[src/rtl/dmg_video_pkg.sv]
// dmg_video_pkg: shared constants, types and helpers for the DMG video path
// (PPU LCD stream consumers, frame-buffer writer, scan-out).
//   H_PIXELS / V_LINES   visible geometry of the LCD stream
//   BYTES_PER_LINE       packed bytes per line (4 pixels per byte)
//   BANK_BYTES           bytes per frame-buffer bank
//   lcd_shade_t          2-bit pixel shade
//   fb_state_t           frame-buffer writer FSM states
package dmg_video_pkg;

  localparam int H_PIXELS       = 160;
  localparam int V_LINES        = 144;
  localparam int BYTES_PER_LINE = H_PIXELS / 4;
  localparam int BANK_BYTES     = BYTES_PER_LINE * V_LINES;

  typedef logic [1:0] lcd_shade_t;

  typedef enum logic [1:0] {WAIT_VS, ACTIVE, FULL} fb_state_t;

  // Left-justify a partial byte holding cnt pixels (oldest pixel in the
  // high bits of the shift register window), zero-padding the low bits.
  function automatic logic [7:0] pad_byte(input logic [5:0] sr, input logic [1:0] cnt);
    case (cnt)
      2'd1:    return {sr[1:0], 6'b0};
      2'd2:    return {sr[3:0], 4'b0};
      2'd3:    return {sr[5:0], 2'b0};
      default: return 8'h00;
    endcase
  endfunction

  // Byte offset inside a bank: y*40 + x/4 without a multiplier.
  // Largest value is 143*40+39 = 5759, well inside 13 bits.
  function automatic logic [12:0] fb_offset(input logic [7:0] y, input logic [7:0] x);
    return ({5'b0, y} << 5) + ({5'b0, y} << 3) + {7'b0, x[7:2]};
  endfunction

endpackage

[src/rtl/fb_pixel_packer.sv]
// fb_pixel_packer: packs 2-bit shades four per byte, first pixel in [7:6].
//   clk, rst        clock / synchronous active-low reset
//   line_start      a new line begins this cycle; any partial byte is flushed
//   pix_en          accept pix_color (pixel 0 of the new line if line_start)
//   pix_color       shade of the accepted pixel
//   byte_valid      one-cycle strobe, registered, one cycle after the event
//   byte_data       completed or zero-padded byte
module fb_pixel_packer
  import dmg_video_pkg::*;
(
  input  logic       clk,
  input  logic       rst,
  input  logic       line_start,
  input  logic       pix_en,
  input  lcd_shade_t pix_color,
  output logic       byte_valid,
  output logic [7:0] byte_data
);

  // Only three pixels are ever held; the fourth goes straight to byte_data.
  logic [5:0] sr;
  logic [1:0] cnt;

  always_ff @(posedge clk) begin
    if (!rst) begin
      sr         <= '0;
      cnt        <= '0;
      byte_valid <= 1'b0;
      byte_data  <= '0;
    end else begin
      byte_valid <= 1'b0;
      if (line_start) begin
        // A full byte always leaves cnt at 0, so a flush never overlaps a pack.
        if (cnt != 2'd0) begin
          byte_valid <= 1'b1;
          byte_data  <= pad_byte(sr, cnt);
        end
        sr  <= pix_en ? {4'b0, pix_color} : 6'b0;
        cnt <= pix_en ? 2'd1 : 2'd0;
      end else if (pix_en) begin
        sr  <= {sr[3:0], pix_color};
        cnt <= cnt + 2'd1;
        if (cnt == 2'd3) begin
          byte_valid <= 1'b1;
          byte_data  <= {sr, pix_color};
        end
      end
    end
  end

endmodule

[src/rtl/lcd_fb_writer.sv]
// lcd_fb_writer: captures the PPU LCD stream into a double-banked frame buffer.
// Pixels are packed four per byte and written at {bank, y*40 + x/4}; a frame
// that ends cleanly after V_LINES full lines swaps the display bank.
//   clk, rst                       clock / synchronous active-low reset
//   lcd_vsync/hsync/pixel/color    LCD stream from the PPU (same clock)
//   fb_we, fb_addr, fb_wdata       frame-buffer byte write port
//   disp_bank                      bank holding the last complete frame
//   frame_done                     pulse when disp_bank flips
//   frame_err                      pulse when a frame is abandoned
//   stat_frames/stat_errs/stat_last_x   only with LCD_FB_STATS_EN defined:
//                                  saturating frame/error counters and the
//                                  pixel count of the latest bad line
module lcd_fb_writer #(
  parameter int H_PIXELS = dmg_video_pkg::H_PIXELS,
  parameter int V_LINES  = dmg_video_pkg::V_LINES,
  parameter int ADDR_W   = 14
) (
  input  logic              clk,
  input  logic              rst,
  input  logic              lcd_vsync,
  input  logic              lcd_hsync,
  input  logic              lcd_pixel,
  input  logic [1:0]        lcd_color,
  output logic              fb_we,
  output logic [ADDR_W-1:0] fb_addr,
  output logic [7:0]        fb_wdata,
  output logic              disp_bank,
  output logic              frame_done,
`ifdef LCD_FB_STATS_EN
  output logic [15:0]       stat_frames,
  output logic [15:0]       stat_errs,
  output logic [7:0]        stat_last_x,
`endif
  output logic              frame_err
);
  import dmg_video_pkg::*;

  localparam logic [7:0] H_X    = 8'(H_PIXELS);
  localparam logic [7:0] Y_LAST = 8'(V_LINES - 1);

  fb_state_t   state;
  logic [7:0]  x, y;
  logic        wbank, frame_bad;
  logic        line_start, to_full_h, pix_en, overflow, short_line, wr_sched;
  logic        done_ev, err_ev;
  logic [12:0] off;

  always_comb begin
    line_start = 1'b0;
    case (state)
      ACTIVE:  line_start = lcd_vsync | lcd_hsync;
      default: line_start = lcd_vsync;
    endcase
    // hsync closing the last visible line: the pixel riding on it belongs to
    // a line that will never be stored.
    to_full_h  = (state == ACTIVE) && !lcd_vsync && lcd_hsync && (x != 8'd0) && (y == Y_LAST);
    pix_en     = line_start ? (lcd_pixel && !to_full_h)
                            : ((state == ACTIVE) && lcd_pixel && (x < H_X));
    overflow   = (state == ACTIVE) && !line_start && lcd_pixel && (x >= H_X);
    // Any partially filled line is bad, even one ending on a byte boundary.
    short_line = (state == ACTIVE) && line_start && (x != 8'd0) && (x < H_X);
    // Address is captured in the same cycle the packer decides to emit.
    wr_sched   = (state == ACTIVE) &&
                 ((line_start && (x[1:0] != 2'd0)) ||
                  (!line_start && pix_en && (x[1:0] == 2'd3)));
    done_ev    = lcd_vsync && (state == FULL) && !frame_bad;
    err_ev     = lcd_vsync && ((state == ACTIVE) || ((state == FULL) && frame_bad));
    off        = fb_offset(y, x);
  end

  always_ff @(posedge clk) begin
    if (!rst) begin
      state      <= WAIT_VS;
      x          <= '0;
      y          <= '0;
      wbank      <= 1'b1;
      frame_bad  <= 1'b0;
      disp_bank  <= 1'b0;
      frame_done <= 1'b0;
      frame_err  <= 1'b0;
      fb_addr    <= '0;
    end else begin
      frame_done <= done_ev;
      frame_err  <= err_ev;
      if (wr_sched) fb_addr <= {wbank, (ADDR_W-1)'(off)};
      if (short_line || overflow) frame_bad <= 1'b1;
      if (done_ev) begin
        disp_bank <= wbank;
        wbank     <= ~wbank;
      end
      if (lcd_vsync) begin
        state     <= ACTIVE;
        x         <= {7'b0, pix_en};
        y         <= '0;
        frame_bad <= 1'b0;
      end else if (state == ACTIVE) begin
        if (lcd_hsync) begin
          x <= {7'b0, pix_en};
          // hsync with x=0 only marks a blank line.
          if (x != 8'd0) begin
            y <= y + 8'd1;
            if (y == Y_LAST) state <= FULL;
          end
        end else if (pix_en) begin
          x <= x + 8'd1;
          if ((x == H_X - 8'd1) && (y == Y_LAST)) begin
            state <= FULL;
            y     <= y + 8'd1;
          end
        end
      end
    end
  end

`ifdef LCD_FB_STATS_EN
  always_ff @(posedge clk) begin
    if (!rst) begin
      stat_frames <= '0;
      stat_errs   <= '0;
      stat_last_x <= '0;
    end else begin
      if (done_ev && (stat_frames != 16'hFFFF)) stat_frames <= stat_frames + 16'd1;
      if (err_ev && (stat_errs != 16'hFFFF))    stat_errs   <= stat_errs + 16'd1;
      if (short_line || overflow)               stat_last_x <= x;
    end
  end
`endif

  fb_pixel_packer u_packer (
    .clk       (clk),
    .rst       (rst),
    .line_start(line_start),
    .pix_en    (pix_en),
    .pix_color (lcd_color),
    .byte_valid(fb_we),
    .byte_data (fb_wdata)
  );

endmodule

[config.mk]
export PLATFORM = asap7
export DESIGN_NAME = lcd_fb_writer
export DESIGN_NICKNAME = d
export VERILOG_FILES = /design/src/rtl/dmg_video_pkg.sv /design/src/rtl/fb_pixel_packer.sv /design/src/rtl/lcd_fb_writer.sv
export SDC_FILE = /design/constraint.sdc
export NUM_CORES = 1
export LEC_CHECK = 0
export ABC_AREA = 1
export BUFFER_PORTS_ARGS = -buffer_cell BUFx2_ASAP7_75t_R
export CORE_MARGIN = 1
export CORE_UTILIZATION = 35
export CORNER = BC
export CTS_CLUSTER_DIAMETER = 15
export CTS_CLUSTER_SIZE = 30
export DETAILED_ROUTE_END_ITERATION = 6
export HOLD_SLACK_MARGIN = 12.0
export SYNTH_ARGS = -nofsm -noshare
export SYNTH_HDL_FRONTEND = slang
export SYNTH_HIERARCHICAL = 1
export SYNTH_MINIMUM_KEEP_SIZE = 0
export SYNTH_SLANG_ARGS = --single-unit
[constraint.sdc]
# times in ps, capacitances in fF
create_clock -name clk -period 367 [get_ports clk]
set_input_delay 73.4 -clock clk [delete_from_list [all_inputs] [get_ports clk]]
set_output_delay 73.4 -clock clk [all_outputs]
set_load 0.5 [all_outputs]
==> metrics.txt, run 1 <==
# TYPE chip_impl_metric gauge
chip_impl_info{name="status",value="complete, no violations"} 1
chip_impl_metric{name="grt_pass1_vias",unit=""} 3307
chip_impl_metric{name="postLayoutCellArea",unit="µm²"} 59.0
chip_impl_metric{name="whs_path_depth",unit=""} 1
chip_impl_metric{name="postCtsHoldBufs",unit=""} 0
chip_impl_metric{name="detailed_route_vias_per_instance",unit=""} 5.94
chip_impl_metric{name="die_x",unit="µm"} 14.4
chip_impl_metric{name="core_area",unit="µm²"} 150
chip_impl_metric{name="numPortBuffers",unit=""} 32
chip_impl_metric{name="timing.final.setup_violations",unit=""} 0
chip_impl_metric{name="pin_count_of_the_biggest_net_entering_global_routing",unit=""} 30
chip_impl_metric{name="wl_m2",unit="µm"} 384
chip_impl_metric{name="final-max-slew-violation-count",unit=""} 0
chip_impl_metric{name="placed_cells_incl_taps",unit=""} 566
chip_impl_metric{name="post_cts_resized",unit=""} 0
chip_impl_metric{name="worst_setup_hold_path_clk_slew",unit="ps"} 23
chip_impl_metric{name="gpl.final_weighted_congestion",unit=""} 0.521
chip_impl_metric{name="synthesis.instances",unit=""} 457
chip_impl_metric{name="antenna_cells",unit=""} 0
chip_impl_metric{name="ys_seq_elements",unit=""} 54
chip_impl_metric{name="drv_cap",unit=""} 0
chip_impl_info{name="cp-end-kind",value="flop"} 1
chip_impl_metric{name="m3_wirelength",unit="µm"} 465
chip_impl_info{name="worst-setup-path-type",value="flop to flop"} 1
chip_impl_metric{name="final.min_clock_period",unit="ps"} 285
chip_impl_metric{name="postPlaceCellArea",unit="µm²"} 57.8
chip_impl_metric{name="synthDominantCellAreaShare",unit="%"} 29.1
chip_impl_info{name="clock_tree_from_tritoncts",value="built"} 1
chip_impl_metric{name="h-tree-depth",unit=""} 2
chip_impl_metric{name="rr_worst_depth",unit=""} 11
chip_impl_metric{name="clk-insertion-delay-late",unit="ps"} 47
chip_impl_metric{name="slew_headroom",unit="%"} 56.3
chip_impl_metric{name="fp.dieArea",unit="µm²"} 208
chip_impl_metric{name="drive_gt1_share",unit="%"} 28.5
chip_impl_info{name="min_path_type",value="flop to flop"} 1
chip_impl_metric{name="dr_wl_m4",unit="µm"} 40
chip_impl_metric{name="ctsLongestPathBuffers",unit=""} 2
chip_impl_info{name="synth.top_cells.by_area",value="DFFHQNx1 29%, NAND2x1 7.3%, OAI21x1 7.1%"} 1
chip_impl_metric{name="placement_rows",unit=""} 45
chip_impl_metric{name="grt_first_pass_wirelength",unit="µm"} 1540
chip_impl_metric{name="detail_route.wl_per_cell",unit="µm"} 1.60
chip_impl_metric{name="total_leakage_power",unit="nW"} 37.1
chip_impl_metric{name="place_hpwl",unit="µm"} 738
chip_impl_metric{name="initial_core_util",unit="%"} 36.0
chip_impl_metric{name="unique_masters_post_synth",unit=""} 31
chip_impl_metric{name="vias",unit=""} 3411
chip_impl_metric{name="detail_route.wirelength",unit="µm"} 917
chip_impl_metric{name="async_flop_share",unit="%"} 0
chip_impl_info{name="rsz0062_at_grt",value="no"} 1
chip_impl_info{name="cts_root_buffer",value="BUFx4"} 1
chip_impl_metric{name="report.final.hold_viol_count",unit=""} 0
chip_impl_info{name="startpoint_type",value="flop"} 1
chip_impl_info{name="postSynth.topFlopCell",value="DFFHQNx1"} 1
chip_impl_metric{name="worst_ep_required_time",unit="ps"} 405
chip_impl_info{name="yosys.cell_count.top_type",value="INVx1"} 1
chip_impl_metric{name="layout_worst_path_cycle_share",unit="%"} 77.6
chip_impl_metric{name="final_cell_count_no_fill",unit=""} 574
chip_impl_metric{name="yosys_warnings",unit=""} 33
chip_impl_metric{name="synth_nets",unit=""} 468
chip_impl_metric{name="vdd_ir_drop_max",unit="µV"} 2170
chip_impl_metric{name="ios",unit=""} 33
chip_impl_metric{name="critical_path_arrival",unit="ps"} 322
chip_impl_metric{name="post-cts-setup-buffer-count",unit=""} 0
chip_impl_info{name="synth_top_cell_by_area",value="DFFHQNx1"} 1
chip_impl_metric{name="clock_sink_count",unit=""} 54
chip_impl_metric{name="remaining_drc_errors",unit=""} 0
chip_impl_metric{name="overflow",unit=""} 0
chip_impl_metric{name="post_synthesis_sequential_area_ratio",unit="%"} 29.1
chip_impl_metric{name="critPathMaxFanout",unit=""} 8
chip_impl_metric{name="synthesis.area_per_instance",unit="µm²"} 0.118
chip_impl_metric{name="tns",unit="ps"} 0
chip_impl_metric{name="clock_skew",unit="ps"} 3.66
chip_impl_metric{name="cts_made_buffers",unit=""} 5
chip_impl_metric{name="max_slew.worst_pin.slew",unit="ps"} 140
chip_impl_metric{name="syn_area",unit="µm²"} 54.1
chip_impl_metric{name="drtPass1Iterations",unit=""} 3
chip_impl_metric{name="drt_iter0_drc",unit=""} 42
chip_impl_metric{name="grtUsageTotal",unit="%"} 5.69
chip_impl_metric{name="ant_nets",unit=""} 0
chip_impl_info{name="yosys-top-cells-count",value="77 x INVx1, 54 x DFFHQNx1, 45 x NAND2x1"} 1
chip_impl_metric{name="final_net_count",unit=""} 494
chip_impl_metric{name="fp.dieH",unit="µm"} 14.4
chip_impl_metric{name="area_delta_synth_final",unit="%"} 9.09
chip_impl_metric{name="max_clk_rate",unit="MHz"} 3510
chip_impl_metric{name="power_per_cell_area",unit="mW/mm²"} 7920
[registers in the layout (all words and copies together) (netlist names), 2 cells and up]
signal and cells:
fb_addr 14, state 2, u_packer/byte_data 8, u_packer/cnt 2
u_packer/sr 6, x 8, y 8
[kinds of logic (layout without fill, tap and decap cells)]
logic type	Yosys count	after routing	share of synthesized area, %
flip-flops	54	54	29.1
AND/OR/NAND/NOR	158	158	28.7
buffers and inverters	104	131	10.4
adder cells (fa/ha/maj)	4	4	1.51
XOR/XNOR	25	25	7.41
AO/OA/AOI/OAI	112	112	22.9
[path summary, 6_finish.rpt]
| check | end | slack [ps] | from |
|---|---|---|---|
| setup / recovery | fb_addr[11] | 82 | y[0] |
| hold / removal | fb_addr[4] | 37 | fb_addr[4] |
| setup reg to reg | fb_addr[11] | 82 | y[0] |
| hold reg to reg | fb_addr[4] | 37 | fb_addr[4] |
[cells in the final DEF (no fill, tap or decap), drive strengths merged]
cell type / synthesis / routed
AOI21: 32 / 32
AOI211: 2 / 2
OR4: 4 / 4
NOR2: 47 / 47
AND3: 15 / 15
XOR2: 22 / 22
NAND2: 49 / 49
DFFHQN: 54 / 54
NOR3: 2 / 2
AO22: 2 / 2
OAI22: 1 / 1
BUF: 18 / 44
INV: 86 / 87
OA21: 21 / 21
FA: 4 / 4
NAND3: 13 / 13
AO21: 19 / 19
OR2: 2 / 2
OA211: 2 / 2
XNOR2: 3 / 3
OAI21: 33 / 33
OR5: 1 / 1
AND2: 25 / 25
[routing by layer]
layer  vias up  GRT usage (%)  part of all wire (%)
M7           -              0                     0
M2        1829           12.5                    42
M6           0              0                     0
M5           0           1.81                   2.9
M1        1470              -                     -
M4          29           1.68                   4.4
M3          83           11.6                    51
[layout make-up]
cell class	count	area, µm²
fill	741	91.3
multi-input combinational	299	32.7
sequential	54	15.7
inverter	86	3.94
timing repair buffer	37	2.77
tap	90	2.62
clock buffer	7	1.06
clock inverter	1	0.117
[worst max-delay path, cell delays in order (launching register included)]
cell	delay [ps]
DFFHQNx1	66
FAx1	63
INVx1	14
NOR2x1	15
INVx1	15
FAx1	14
INVx1	13
NOR2x1	12
AOI21x1	14
OA21x2	18
XNOR2x2	25
AOI21x1	8
[report_power, final]
group	internal (mW)	switching, mW	total (mW)
Clock	0.0784	0.0798	0.158
Combinational	0.0268	0.0474	0.0742
Sequential	0.229	0.00531	0.235
[metrics by stage]
step	setup slack (ps)	power [mW]	hold slack [ps]	util (%)
after floorplan	90.4	0.309	35.1	-
after global placement	77.8	0.318	36.8	38.5
after detailed placement	74.1	0.319	36.8	38.5
after CTS	80.9	0.471	37.2	39.3
after global routing	65.5	0.480	38.5	39.3
final	82.4	0.467	36.9	39.3
Note: power is estimated with default switching activity, not from simulation.
==> run 2: changes to the inputs <==
Clock period 367 ps to 260 ps, I/O delays scaled along.
==> run 2 against run 1 <==
Against the previous run: total power increased by 42%; critical endpoint unchanged; utilization rose by 1.4 points; flip-flop and latch count is the same; clock skew is 0.086 ps higher; clock power rose by 40%; largest cell class unchanged; register-to-register slack lost 72 ps; critical path type unchanged; global-route usage hardly changed.
==> metrics.txt, run 2 (synthesis gave the netlist of run 1 again) <==
# TYPE chip_impl_metric gauge
chip_impl_metric{name="layout_worst_path_cycle_share",unit="%"} 96.1
chip_impl_metric{name="timing.critical_path.slowest_cell_delay",unit="ps"} 48
chip_impl_metric{name="die_x",unit="µm"} 14.4
chip_impl_info{name="rr_endpoint",value="fb_addr[11]"} 1
chip_impl_metric{name="rr_worst_depth",unit=""} 12
chip_impl_metric{name="clock_sink_count",unit=""} 54
chip_impl_metric{name="timing.final.setup_violations",unit=""} 0
chip_impl_metric{name="numPortBuffers",unit=""} 32
chip_impl_metric{name="postPlaceCellArea",unit="µm²"} 59.4
chip_impl_metric{name="max_clk_rate",unit="MHz"} 4000
chip_impl_metric{name="whs_path_depth",unit=""} 2
chip_impl_info{name="final_cell_mix",value="77 x INVx1, 53 x DFFHQNx1, 45 x NAND2x1"} 1
chip_impl_metric{name="net_switching_power_of_the_design",unit="mW"} 0.192
chip_impl_metric{name="antenna_cells",unit=""} 0
chip_impl_metric{name="critPathMaxFanout",unit=""} 7
chip_impl_info{name="cpMaxStageDelayCell",value="DFFHQNx1"} 1
chip_impl_metric{name="n_fill_cell",unit=""} 736
chip_impl_metric{name="ctsLongestPathBuffers",unit=""} 2
chip_impl_metric{name="detailed_route_vias_per_instance",unit=""} 5.81
chip_impl_metric{name="placement_rows",unit=""} 45
chip_impl_info{name="status",value="complete, no violations"} 1
chip_impl_metric{name="p_int",unit="mW"} 0.470
chip_impl_metric{name="vias",unit=""} 3453
chip_impl_metric{name="detail_route.wirelength",unit="µm"} 906
chip_impl_metric{name="wl_m2",unit="µm"} 383
chip_impl_info{name="rr_startpoint",value="y[0]"} 1
chip_impl_metric{name="pin_count_of_the_biggest_net_entering_global_routing",unit=""} 29
chip_impl_metric{name="clk-insertion-delay-late",unit="ps"} 47
chip_impl_info{name="rsz0062_at_grt",value="no"} 1
chip_impl_metric{name="power_per_cell_area",unit="mW/mm²"} 10800
chip_impl_metric{name="final.min_clock_period",unit="ps"} 250
chip_impl_info{name="mostFrequentLayoutCell",value="INVx1"} 1
chip_impl_metric{name="postLayoutCellArea",unit="µm²"} 61.1
chip_impl_metric{name="grt_first_pass_wirelength",unit="µm"} 1560
chip_impl_metric{name="ant_nets",unit=""} 0
chip_impl_metric{name="initial_core_util",unit="%"} 36.0
chip_impl_info{name="worst-setup-path-type",value="flop to flop"} 1
chip_impl_info{name="cts_root_buffer",value="BUFx4"} 1
chip_impl_metric{name="critical_path_arrival",unit="ps"} 287
chip_impl_info{name="clock_tree_from_tritoncts",value="built"} 1
chip_impl_metric{name="final_net_count",unit=""} 514
chip_impl_metric{name="report.final.hold_viol_count",unit=""} 0
chip_impl_metric{name="overflow",unit=""} 0
chip_impl_metric{name="power_frac_clock",unit="%"} 33.4
chip_impl_metric{name="core_area",unit="µm²"} 150
chip_impl_metric{name="multi_input_area",unit="µm²"} 32.7
chip_impl_metric{name="drive_gt1_share",unit="%"} 31.5
chip_impl_metric{name="grtUsageTotal",unit="%"} 5.67
chip_impl_metric{name="worst_setup_hold_path_clk_slew",unit="ps"} 24
chip_impl_metric{name="clock_skew",unit="ps"} 3.75
chip_impl_metric{name="fp.dieH",unit="µm"} 14.4
chip_impl_metric{name="cp.buffers_inverters",unit=""} 3
chip_impl_metric{name="drtPass1Iterations",unit=""} 3
chip_impl_info{name="cp-end-kind",value="flop"} 1
chip_impl_metric{name="drt_iter0_drc",unit=""} 28
chip_impl_info{name="crit_top_cell",value="NOR2x1"} 1
chip_impl_info{name="hp-start",value="lcd_color[1]"} 1
chip_impl_metric{name="dr_wl_m4",unit="µm"} 36
chip_impl_metric{name="logic_pwr_share",unit="%"} 16.6
chip_impl_metric{name="slew_headroom",unit="%"} 55.7
chip_impl_info{name="timing.critical_path.max_delay_family",value="buffers and inverters"} 1
chip_impl_info{name="startpoint_type",value="flop"} 1
chip_impl_metric{name="largest_register_ffs",unit=""} 14
chip_impl_metric{name="power_frac_seq",unit="%"} 50.0
chip_impl_metric{name="total_leakage_power",unit="nW"} 39.7
chip_impl_metric{name="grt_pass1_vias",unit=""} 3500
chip_impl_metric{name="detail_route.wl_per_cell",unit="µm"} 1.53
chip_impl_metric{name="cts_made_buffers",unit=""} 5
chip_impl_info{name="min_delay_worst_endpoint",value="u_packer/sr[1]"} 1
chip_impl_metric{name="fp.dieArea",unit="µm²"} 208
chip_impl_metric{name="postCtsHoldBufs",unit=""} 0
chip_impl_metric{name="seq_area",unit="µm²"} 15.8
chip_impl_metric{name="area_delta_synth_final",unit="%"} 12.9
chip_impl_metric{name="gpl.final_weighted_congestion",unit=""} 0.532
chip_impl_metric{name="ios",unit=""} 33
chip_impl_metric{name="post_cts_resized",unit=""} 0
chip_impl_metric{name="worst-r2r-setup-slack",unit="ps"} 10
chip_impl_metric{name="vdd_ir_drop_max",unit="µV"} 3180
chip_impl_metric{name="place_hpwl",unit="µm"} 730
chip_impl_info{name="largest_register",value="fb_addr"} 1
chip_impl_metric{name="drv_cap",unit=""} 0
chip_impl_metric{name="max_slew.worst_pin.slew",unit="ps"} 142
chip_impl_metric{name="tns",unit="ps"} 0
chip_impl_info{name="min_path_type",value="input pin to flop"} 1
chip_impl_metric{name="final-max-slew-violation-count",unit=""} 0
chip_impl_metric{name="worst_ep_required_time",unit="ps"} 297
chip_impl_metric{name="m3_wirelength",unit="µm"} 461
chip_impl_metric{name="h-tree-depth",unit=""} 2
chip_impl_info{name="cells_along_the_critical_path",value="BUFx3 -> NOR2x1 -> FAx1 -> NOR2x1 -> INVx1 -> FAx1 -> INVx1 -> NOR2x1 -> AOI21x1 -> OA21x2 -> XNOR2x2 -> AOI21x1"} 1
chip_impl_metric{name="remaining_drc_errors",unit=""} 0
chip_impl_metric{name="power.switching_fraction",unit="%"} 29.0
-- run 2: cell types whose count changed in the layout (fill, tap and decap cells not counted) --
cell          change
BUFx3            +18
BUFx6f            +2
BUFx4f            -1
CKINVDCx6p67      +1
DFFHQNx1          -1
DFFHQNx2          +1
INVx3             +1
INVx6             -1
-- run 2: worst reg2reg max path, stage by stage (launching register included) --
cell and delay (ps):
DFFHQNx1 48, BUFx3 23, NOR2x1 14, FAx1 25, NOR2x1 17, INVx1 13, FAx1 14, INVx1 12
NOR2x1 12, AOI21x1 12, OA21x2 17, XNOR2x2 25, AOI21x1 8
-- run 2: layout make-up --
class | count | share of cell area, %
timing repair buffer | 57 | 7.59
inverter | 86 | 6.45
tap | 90 | 4.30
multi-input combinational | 299 | 53.6
clock buffer | 6 | 1.55
sequential | 54 | 25.8
clock inverter | 2 | 0.692
-- run 2: power groups by stage --
stage          clock (mW)  sequential (mW)  combinational, mW
5_1_grt             0.233            0.332              0.116
2_1_floorplan           0            0.342             0.0940
3_3_place_gp            0            0.344              0.111
4_1_cts             0.225            0.331              0.111
6_report            0.221            0.331              0.110
3_5_place_dp            0            0.344              0.111
-- run 2: routing by layer --
| layer | up-vias | GRT usage (%) | part of all wire [%] |
|---|---|---|---|
| M7 | - | 0 | 0 |
| M6 | 0 | 0 | 0 |
| M5 | 0 | 1.65 | 2.8 |
| M4 | 28 | 1.53 | 4.0 |
| M3 | 86 | 11.8 | 51 |
| M2 | 1829 | 12.5 | 42 |
| M1 | 1510 | - | - |
-- run 2: worst max-delay path by stage --
stage          startpoint     endpoint  slack [ps]  cells past startpoint
2_1_floorplan        x[7]  fb_addr[11]         0.9                     11
3_3_place_gp         y[0]  fb_addr[11]          11                     12
3_5_place_dp         y[0]  fb_addr[11]           8                     12
4_1_cts              y[0]  fb_addr[11]           5                     12
5_1_grt              y[0]  fb_addr[11]        0.03                     12
6_report             y[0]  fb_addr[11]          10                     12
-- run 2: through the flow --
step / hold WS [ps] / utilization (%) / worst slack (ps) / std cells / total power [mW]
6_report: 25.0 / 40.6 / 10.2 / 594 / 0.662
5_1_grt: 23.5 / 40.6 / 0.0273 / 594 / 0.681
4_1_cts: 24.0 / 40.5 / 5.04 / 591 / 0.667
3_5_place_dp: 36.6 / 39.6 / 8.17 / 583 / 0.455
3_3_place_gp: 36.9 / 39.6 / 10.7 / 583 / 0.455
2_1_floorplan: 35.1 / - / 0.919 / 457 / 0.436
-- run 2: what timing repair did --
action	in CTS	in global routing
endpoints found under the setup margin	0	1
setup buffers	0	3
hold endpoints to repair	0	0
